<file path="config.mk">
export PLATFORM = asap7
export DESIGN_NAME = alu_op_sequencer
export DESIGN_NICKNAME = d
export VERILOG_FILES = /design/src/rtl/alu_op_sequencer.sv
export SDC_FILE = /design/constraint.sdc
export NUM_CORES = 1
export LEC_CHECK = 0
export ABC_CLOCK_PERIOD_IN_PS = 200
export BUFFER_PORTS_ARGS = -buffer_cell BUFx4_ASAP7_75t_R
export CAP_MARGIN = 20
export CORE_MARGIN = 1
export CORE_UTILIZATION = 46
export CORNER = TC
export CTS_CLUSTER_DIAMETER = 25
export CTS_CLUSTER_SIZE = 8
export DETAILED_ROUTE_END_ITERATION = 10
export GPL_ROUTABILITY_DRIVEN = 0
export MAX_ROUTING_LAYER = M5
export PLACE_DENSITY = 0.89
export SYNTH_ARGS = -nofsm -noshare
export SYNTH_HDL_FRONTEND = slang
export SYNTH_SLANG_ARGS = --single-unit
</file>
<file path="constraint.sdc">
# times in ps, capacitances in fF
create_clock -name clk -period 200 [get_ports clk]
set_input_delay 20 -clock clk [delete_from_list [all_inputs] [get_ports clk]]
set_output_delay 20 -clock clk [all_outputs]
set_load 10 [all_outputs]
</file>
<file path="src/rtl/alu_op_sequencer.sv">
// Front-end sequencer for a combinational ALU: loads operands, holds the
// ALU inputs for a settle window, then captures f/v/c and pulses done.
module alu_op_sequencer #(
  parameter int N      = 8,
  parameter int SETTLE = 2
) (
  input  logic         clk,
  input  logic         rst_n,
  input  logic [N-1:0] din,
  input  logic         ld_a,
  input  logic         ld_b,
  input  logic         op_m,
  input  logic [1:0]   op_s,
  input  logic         chain,
  input  logic         start,
  output logic         alu_m,
  output logic [1:0]   alu_s,
  output logic [N-1:0] alu_a,
  output logic [N-1:0] alu_b,
  input  logic [N-1:0] alu_f,
  input  logic         alu_v,
  input  logic         alu_c,
  output logic         busy,
  output logic         done,
  output logic [N-1:0] result,
  output logic         v_out,
  output logic         c_out,
  output logic         err
);

  typedef enum logic {
    ST_IDLE,
    ST_SETTLE
  } state_t;

  localparam logic [3:0] CNT_INIT = 4'(SETTLE - 1);

  state_t     state_q, state_d;
  logic [3:0] cnt_q, cnt_d;
  logic       chain_q;
  logic       accept;
  logic       capture;

  assign busy = (state_q == ST_SETTLE);

  // State and settle counter registers.
  always_ff @(posedge clk) begin
    if (!rst_n) begin
      state_q <= ST_IDLE;
      cnt_q   <= '0;
    end else begin
      state_q <= state_d;
      cnt_q   <= cnt_d;
    end
  end

  // Next state: accept start when idle, count down, capture on zero.
  always_comb begin
    state_d = state_q;
    cnt_d   = cnt_q;
    accept  = 1'b0;
    capture = 1'b0;
    case (state_q)
      ST_IDLE: begin
        if (start) begin
          accept  = 1'b1;
          state_d = ST_SETTLE;
          cnt_d   = CNT_INIT;
        end
      end
      ST_SETTLE: begin
        if (cnt_q == 4'd0) begin
          capture = 1'b1;
          state_d = ST_IDLE;
        end else begin
          cnt_d = cnt_q - 4'd1;
        end
      end
      default: state_d = ST_IDLE;
    endcase
  end

  // Operand, opcode, result and error registers.
  always_ff @(posedge clk) begin
    if (!rst_n) begin
      alu_m   <= 1'b0;
      alu_s   <= 2'd0;
      alu_a   <= '0;
      alu_b   <= '0;
      chain_q <= 1'b0;
      result  <= '0;
      v_out   <= 1'b0;
      c_out   <= 1'b0;
      done    <= 1'b0;
      err     <= 1'b0;
    end else begin
      if (!busy) begin
        if (ld_a) alu_a <= din;
        if (ld_b) alu_b <= din;
      end
      if (accept) begin
        alu_m   <= op_m;
        alu_s   <= op_s;
        chain_q <= chain;
        err     <= 1'b0;
      end else if (busy && start) begin
        err <= 1'b1;
      end
      if (capture) begin
        result <= alu_f;
        v_out  <= alu_v;
        c_out  <= alu_c;
        if (chain_q) alu_a <= alu_f;
      end
      done <= capture;
    end
  end

endmodule

</file>
==> results of run 1 <==
-- flip-flops by register name (all words and copies together), names as in the netlist --
| signal | flops |
|---|---|
| alu_a | 8 |
| alu_b | 8 |
| alu_m | 1 |
| alu_s | 2 |
| busy | 1 |
| c_out | 1 |
| chain_q | 1 |
| cnt_q | 4 |
| done | 1 |
| err | 1 |
| result | 8 |
| v_out | 1 |
-- per-layer routing --
layer	GRT usage, %	vias to the layer above	share of wire, %
M1	-	800	-
M2	16.2	1000	41
M3	15.3	102	47
M4	2.63	26	6.8
M5	3.15	0	4.8
M6	-	0	0
M7	-	-	0
-- final cells by class --
class	instances	area [um2]
tap	52	1.52
clock inverter	1	0.117
multi-input combinational	103	10.6
fill	227	14.2
inverter	37	1.68
clock buffer	7	1.01
sequential	37	10.8
timing repair buffer	100	9.74
-- cell usage in the layout, fill, tap and decap left out --
master | synthesis | layout
BUFx4 | 0 | 57
AND3x1 | 2 | 2
BUFx24 | 0 | 1
NOR2x1 | 1 | 1
BUFx12f | 0 | 1
NAND2x2 | 2 | 3
OR2x4 | 1 | 1
AND5x2 | 0 | 1
INVx4 | 0 | 1
AND2x2 | 9 | 9
BUFx3 | 2 | 11
OA21x2 | 9 | 9
AO21x1 | 3 | 3
INVx6 | 0 | 1
DFFHQNx1 | 37 | 37
BUFx2 | 4 | 30
AOI21x1 | 2 | 2
OR2x2 | 1 | 1
AND4x1 | 1 | 1
AND4x2 | 1 | 1
NAND2x1 | 33 | 33
INVx2 | 1 | 1
OR4x2 | 1 | 1
BUFx6f | 1 | 6
INVx1 | 36 | 35
BUFx10 | 0 | 1
OR5x1 | 1 | 1
OR3x1 | 3 | 3
OA211x2 | 31 | 31
-- final timing paths --
path	startpoint	end	slack, ps	cells after the start
max	busy$_SDFF_PN0_	alu_a[6]$_SDFF_PN0_	-17	6
min	rst_n	alu_a[2]$_SDFF_PN0_	10	2
max reg2reg	busy$_SDFF_PN0_	alu_a[6]$_SDFF_PN0_	-17	6
min reg2reg	cnt_q[3]$_SDFFE_PN0P_	cnt_q[3]$_SDFFE_PN0P_	66	2
-- timing repair --
action	in CTS	in global routing
hold endpoints to repair	23	0
setup endpoints to repair	24	29
hold buffers	23	0
gates cloned	3	0
pin swaps	18	5
setup buffers	6	0
resized for setup	7	1
-- power by group --
group	leakage (nW)	internal, mW	total, mW	switching [mW]
clock network	1.52	0.0994	0.179	0.0799
logic	24.6	0.0961	0.212	0.115
registers	8.34	0.242	0.255	0.0134
-- logic make-up after synthesis --
kind of cell           after synthesis  synth area share [%]
AND/OR/NAND/NOR                     57                  22.5
AO/OA/AOI/OAI                       45                  21.5
buffers and inverters               45                  10.1
flip-flops                          37                  46.0
==> results_dict.tcl, run 1 <==
set metrics [dict create \
    stdcell_count 337 \
    clk_latency_ps 53 \
    slew_violations 0 \
    fin_crit_sh_pct 108 \
    grt_max_degree 37 \
    cp_common_cell "BUFx6f" \
    final_area_um2 35.5 \
    cts-root-buf "BUFx2" \
    synth_nets 211 \
    clk_pin_slew_worst_paths_ps 40 \
    path_buf_inv 2 \
    clock_skew_ps 4.40 \
    avgViaCountPerCell 5.72 \
    relSlewSlack_pct 81.5 \
    firstDrtPassIters 2 \
    cp_data_required_time_ps 253 \
    crit_fanout 8 \
    worst_setup_path_end_kind "register" \
    rows 26 \
    final_hold_viol_count 0 \
    totalWireLength_um 502 \
    criticalPathCategory "register to register" \
    avgSynthCellArea_um2 0.127 \
    syn2layout_area_growth_pct 51.2 \
    antenna_cells 0 \
    die_x_um 9.14 \
    start_kind "register" \
    drc_errors 0 \
    synth_ff_type "DFFHQNx1" \
    grt_overflow 0 \
    cts.path.max_buffers 2 \
    port_buffers 58 \
    grt_setup_unrepaired "true" \
    setup_ws_ps -17.0 \
    yosysMostFrequentCell "DFFHQNx1" \
    synth_top_cell_by_area "DFFHQNx1" \
    violations "negative setup slack" \
    grt_use_total_pct 9.96 \
    placed_cell_area_um2 31.5 \
    fin_hold_ws_ps 9.91 \
    drive_above_1_share_pct 58.6 \
    critPathTopFamily "flip-flops" \
    cts_tree "built" \
    worstMarginPinSlew_ps 59.2 \
    synth.cell_area_um2 23.4 \
    io_pins 59 \
    crit_arrival_ps 270 \
    cts_buffers 5 \
    fmax_mhz 4610 \
    async_flop_share_pct 0 \
    power_density_nw_per_um2 18200 \
    antenna_left 0 \
    wl_m4_um 34 \
    p_leak_nw 34.4 \
    syn-instance-count 184 \
    fin_util_pct 71.4 \
    ys_types 24 \
    m3_length_um 235 \
    irDropWorstVdd_mv 4.27 \
    synth.top_cell.area_share_pct 46.0 \
    wire_per_inst_um 1.49 \
    setup_viol 29 \
    wl_m2_um 208 \
    drt-initial-drc-count 12 \
    power_mw 0.646 \
    die_h_um 9.14 \
    hp-class "input pin to register" \
    cts_sinks 37 \
    yosys_warnings 1 \
    synth_area_leaders "DFFHQNx1 46%, OA211x2 15%, NAND2x1 12%, INVx1 6.7%, OA21x2 3.9%" \
    cpPeakStageDelay_ps 67 \
    place_ws_ps -16.9 \
    ys_ff_latch 37 \
    placedCellCount 297 \
    seq_area_frac_synth_pct 46.0 \
    maxCapViolCount 0 \
    min_period_ps 217 \
    status "finished with violations" \
    core_area_um2 49.7 \
    via_count 1928 \
    critical_path.slowest_cell "DFFHQNx1" \
    grt_pass1_vias 1942 \
    h-tree-depth 2 \
    finalSetupTns_ps -344 \
    netlist_top_cells_count "37 x DFFHQNx1, 36 x INVx1, 33 x NAND2x1" \
    grt_pass1_wl_um 844 \
    start_util_pct 47.2 \
    dp_hpwl_um 352 \
    final_nets 311 \
    die_area_um2 83.5 \
    crit_chain "BUFx6f, BUFx6f, NAND2x2, NAND2x1, OA211x2, OA21x2" \
]
Note: power is estimated with default switching activity, not from simulation.
==> run 2, diff against run 1 <==
--- a/config.mk
+++ b/config.mk
@@ -8,6 +8,7 @@
 export ABC_CLOCK_PERIOD_IN_PS = 200
 export BUFFER_PORTS_ARGS = -buffer_cell BUFx4_ASAP7_75t_R
 export CAP_MARGIN = 20
+export CORE_ASPECT_RATIO = 0.8
 export CORE_MARGIN = 1
 export CORE_UTILIZATION = 46
 export CORNER = TC
==> results_dict.tcl, run 2 (synthesis results as in run 1) <==
set metrics [dict create \
    status "finished with violations" \
    violations "negative setup slack" \
    cts-root-buf "BUFx2" \
    min_period_ps 219 \
    crit_chain "NAND2x2, OR4x2, BUFx12f, NAND2x1, OA211x2" \
    avgViaCountPerCell 5.96 \
    crit_arrival_ps 261 \
    worst_setup_path_end_kind "register" \
    final_common_cell "BUFx4" \
    grt_pass1_vias 1727 \
    clk_pin_slew_worst_paths_ps 36 \
    drt-initial-drc-count 32 \
    setup_viol 20 \
    layout_common_cells "57 x BUFx4, 37 x DFFHQNx1, 35 x INVx1, 33 x NAND2x1, 31 x OA211x2" \
    core_area_um2 49.3 \
    irDropWorstVdd_mv 8.02 \
    die_h_um 8.39 \
    start_util_pct 47.6 \
    rows 23 \
    final_hold_viol_count 0 \
    antenna_left 0 \
    clock_skew_ps 4.08 \
    fin_crit_sh_pct 110 \
    worstMarginPinSlew_ps 69.2 \
    maxCapViolCount 0 \
    cts_tree "built" \
    h-tree-depth 2 \
    drc_errors 0 \
    fin_util_pct 70.8 \
    slew_violations 0 \
    hold_start "rst_n" \
    criticalPathCategory "register to register" \
    fillerInstances 246 \
    critical_path.slowest_cell "DFFHQNx1" \
    totalWireLength_um 503 \
    reg2reg_depth 5 \
    cts.path.max_buffers 2 \
    grt_use_total_pct 9.65 \
    power_density_nw_per_um2 18800 \
    drive_above_1_share_pct 57.9 \
    syn2layout_area_growth_pct 48.9 \
    die_area_um2 83.7 \
    hold_depth 2 \
    hold_end "cnt_q[0]$_SDFFE_PN0P_" \
    relSlewSlack_pct 78.4 \
    grt_max_degree 37 \
    via_count 1942 \
    grt_setup_unrepaired "true" \
    fmax_mhz 4560 \
    port_buffers 58 \
    cp_data_required_time_ps 242 \
    cpPeakStageDelay_ps 72 \
    rr_startpoint "cnt_q[0]$_SDFFE_PN0P_" \
    reg2reg_slack_ps -19 \
    crit_fanout 12 \
    cts_sinks 37 \
    placedCellCount 290 \
    p_leak_nw 33.8 \
    ff_latch_area_um2 10.8 \
    die_x_um 9.98 \
    final_nets 306 \
    stdcell_count 326 \
    clk_latency_ps 53 \
    start_kind "register" \
    multi_input_area_um2 10.6 \
    grt_pass1_wl_um 787 \
    grt_overflow 0 \
    io_pins 59 \
    cts_buffers 5 \
    antenna_cells 0 \
    regToRegEndpoint "result[4]$_SDFFE_PN0P_" \
    firstDrtPassIters 2 \
    reg_top3 "alu_a (8), alu_b (8), result (8)" \
    wire_per_inst_um 1.54 \
    dp_hpwl_um 348 \
    hp-class "input pin to register" \
    setup_ws_ps -19.3 \
]
## run 2: per-layer routing
layer / track usage, % / routed length [um]
M3: 13.4 / 227
M6: - / 0
M5: 3.21 / 25
M7: - / 0
M4: 3.06 / 50
M2: 16.8 / 200
## run 2: area by class of cell
type	count	share of cell area (%)
Sequential cell	37	30.9
Multi-Input combinational cell	103	30.4
Timing Repair Buffer	95	26.6
Inverter	37	4.76
Tap cell	46	3.84
Clock buffer	8	3.47
## run 2: metrics by stage
| stage | total power [mW] | hold WS (ps) | cell area, um2 | setup WS, ps | setup TNS [ps] |
|---|---|---|---|---|---|
| final | 0.655 | 10.4 | 34.9 | -19.3 | -320 |
| after global routing | 0.669 | 9.05 | 34.9 | -24.8 | -410 |
| after CTS | 0.649 | 0.0749 | 33.6 | -17.9 | -265 |
| after detailed placement | 0.455 | 59.9 | 31.2 | -14.5 | -225 |
| after global placement | 0.453 | 58.7 | 31.2 | -10.2 | -158 |
| after floorplan | 0.400 | 33.0 | 23.7 | -21.1 | -272 |
## run 2: where the power goes
part           leakage [nW]  internal (mW)  switching [mW]  total, mW
logic                  23.8         0.0925           0.114      0.206
registers              8.34          0.242          0.0137      0.256
clock network          1.67          0.117          0.0768      0.193
total                  33.8          0.451           0.204      0.655
## run 2: worst max-delay path by stage
stage	start	end	slack, ps	depth (start not counted)
2_1_floorplan	cnt_q[2]$_SDFFE_PN0P_	result[7]$_SDFFE_PN0P_	-21	5
3_3_place_gp	cnt_q[0]$_SDFFE_PN0P_	c_out$_SDFFE_PN0P_	-10	5
3_5_place_dp	cnt_q[0]$_SDFFE_PN0P_	alu_a[0]$_SDFF_PN0_	-15	4
4_1_cts	cnt_q[0]$_SDFFE_PN0P_	alu_a[5]$_SDFF_PN0_	-18	4
5_1_grt	busy$_SDFF_PN0_	busy	-25	4
6_report	cnt_q[0]$_SDFFE_PN0P_	result[4]$_SDFFE_PN0P_	-19	5
## run 2: what timing repair did
item | 4_1_cts | 5_1_grt
hold buffers | 7 | 16
setup buffers | 2 | 2
cloned | 1 | 1
resized for setup | 6 | 1
pin swaps | 3 | 3
endpoints found under the hold margin | 7 | 16
setup endpoints to repair | 20 | 22
## run 2: worst max-delay path: cells and delay by family (launching register included)
family	cells	cell delay [ps]
simple gates	3	79
flops	1	72
compound gates	1	28
buf+inv	1	25
==> run 3, diff against run 2 <==
--- a/config.mk
+++ b/config.mk
@@ -10,14 +10,15 @@
 export CAP_MARGIN = 20
 export CORE_ASPECT_RATIO = 0.8
 export CORE_MARGIN = 1
-export CORE_UTILIZATION = 46
+export CORE_UTILIZATION = 48
 export CORNER = TC
+export CTS_BUF_LIST = BUFx8_ASAP7_75t_R
 export CTS_CLUSTER_DIAMETER = 25
 export CTS_CLUSTER_SIZE = 8
 export DETAILED_ROUTE_END_ITERATION = 10
 export GPL_ROUTABILITY_DRIVEN = 0
 export MAX_ROUTING_LAYER = M5
-export PLACE_DENSITY = 0.89
+export PLACE_DENSITY = 0.91
 export SYNTH_ARGS = -nofsm -noshare
 export SYNTH_HDL_FRONTEND = slang
 export SYNTH_SLANG_ARGS = --single-unit
==> results_dict.tcl, run 3 (synthesis results as in run 1) <==
set metrics [dict create \
    status "finished with violations" \
    violations "negative setup slack" \
    grt_overflow 0 \
    criticalPathCategory "register to register" \
    final_common_cell "BUFx4" \
    worst_setup_path_end_kind "register" \
    port_buffers 58 \
    p_clk_share_pct 27.3 \
    p_int_mw 0.436 \
    layout_common_cells "57 x BUFx4, 37 x DFFHQNx1, 36 x INVx1, 31 x OA211x2, 27 x NAND2x1" \
    power_density_nw_per_um2 19100 \
    clk_latency_ps 47 \
    hp-class "input pin to register" \
    cts_sinks 37 \
    cts_tree "built" \
    setup_viol 20 \
    fin_hold_ws_ps 11.0 \
    dp_hpwl_um 345 \
    worstMarginPinSlew_ps 82.7 \
    cts_buffers 5 \
    start_util_pct 50.8 \
    fin_crit_sh_pct 108 \
    die_x_um 9.81 \
    start_kind "register" \
    grt_max_degree 37 \
    die_area_um2 81.0 \
    maxCapViolCount 0 \
    io_pins 59 \
    cts-root-buf "BUFx8" \
    h-tree-depth 2 \
    antenna_cells 0 \
    cts.path.max_buffers 2 \
    place_ws_ps -14.0 \
    p_switching_mw 0.199 \
    firstDrtPassIters 2 \
    drt-initial-drc-count 44 \
    relSlewSlack_pct 74.2 \
    grt_pass1_vias 1806 \
    swShare_pct 31.3 \
    syn2layout_area_growth_pct 42.2 \
    drc_errors 0 \
    reg_top3 "alu_a (8), alu_b (8), result (8)" \
    grt_pass1_wl_um 792 \
    clk_pin_slew_worst_paths_ps 14 \
    final_nets 282 \
    grt_setup_unrepaired "true" \
    min_period_ps 216 \
    irDropWorstVdd_mv 6.20 \
    clock_skew_ps 1.83 \
    cp_data_required_time_ps 243 \
    crit_fanout 8 \
    fmax_mhz 4640 \
    crit_arrival_ps 258 \
    avgViaCountPerCell 6.07 \
    power_frac_comb_pct 31.8 \
    core_area_um2 46.2 \
    p_leak_nw 32.6 \
    wire_per_inst_um 1.61 \
    cts_hold_buf 0 \
    totalWireLength_um 480 \
    drive_above_1_share_pct 55.7 \
    via_count 1815 \
    die_h_um 8.25 \
    pwr-share-seq_pct 40.9 \
    slew_violations 0 \
    rows 22 \
    grt_use_total_pct 9.90 \
    final_hold_viol_count 0 \
    antenna_left 0 \
    setup_ws_ps -15.6 \
]
==> run 3: power by group through the flow <==
| stage | combinational [mW] | clock (mW) | sequential [mW] |
|---|---|---|---|
| finish | 0.202 | 0.173 | 0.260 |
| global route | 0.208 | 0.179 | 0.261 |
| CTS | 0.201 | 0.173 | 0.260 |
| detailed placement | 0.189 | 0 | 0.265 |
| global placement | 0.188 | 0 | 0.265 |
| floorplan | 0.136 | 0 | 0.264 |
==> run 3: per-stage QoR <==
| step | instances | power (mW) | TNS [ps] | cell area (um2) | util [%] |
|---|---|---|---|---|---|
| 4_1_cts | 299 | 0.634 | -212 | 33.2 | 71.9 |
| 2_1_floorplan | 184 | 0.400 | -272 | 23.7 | - |
| 3_5_place_dp | 287 | 0.454 | -224 | 31.0 | 67.2 |
| 5_1_grt | 299 | 0.648 | -335 | 33.3 | 72.2 |
| 6_report | 299 | 0.635 | -224 | 33.3 | 72.2 |
| 3_3_place_gp | 287 | 0.453 | -171 | 31.0 | 67.2 |
==> run 3: per-layer routing <==
layer  vias up  share of wire, %  global-route usage [%]  wire (um)
M7           -                 0                       -          0
M6           0                 0                       -          0
M5           0               7.7                    4.24         37
M4          43               8.5                    2.63         41
M3         117                44                    13.9        211
M2         915                40                    16.7        190
M1         740                 -                       -          -
==> run 3: timing repair <==
action / 4_1_cts / 5_1_grt
resized for setup: 12 / 2
setup buffers: 3 / 0
setup endpoints to repair: 20 / 24
pin swaps: 14 / 7
gates cloned: 2 / 0
==> run 3: path summary, 6_finish.rpt <==
kind / from / end / slack [ps] / cells past startpoint
max reg2reg: cnt_q[2]$_SDFFE_PN0P_ / alu_a[2]$_SDFF_PN0_ / -16 / 4
min reg2reg: cnt_q[3]$_SDFFE_PN0P_ / cnt_q[3]$_SDFFE_PN0P_ / 70 / 2
max: cnt_q[2]$_SDFFE_PN0P_ / alu_a[2]$_SDFF_PN0_ / -16 / 4
min: start / cnt_q[2]$_SDFFE_PN0P_ / 11 / 3
==> run 3: final cells by class <==
class / count / area (um2)
flip-flops and latches: 37 / 10.8
multi-input cells: 102 / 10.8
repair buffers: 72 / 7.68
fillers: 248 / 12.9
clock buffers: 6 / 1.05
well taps: 44 / 1.28
clock inverters: 1 / 0.0437
inverters: 37 / 1.66
==> run 3: critical path: stages, from the launching register on <==
cell	delay, ps
DFFHQNx1	59
INVx2	14
OR5x1	64
OA211x2	49
OA21x2	24
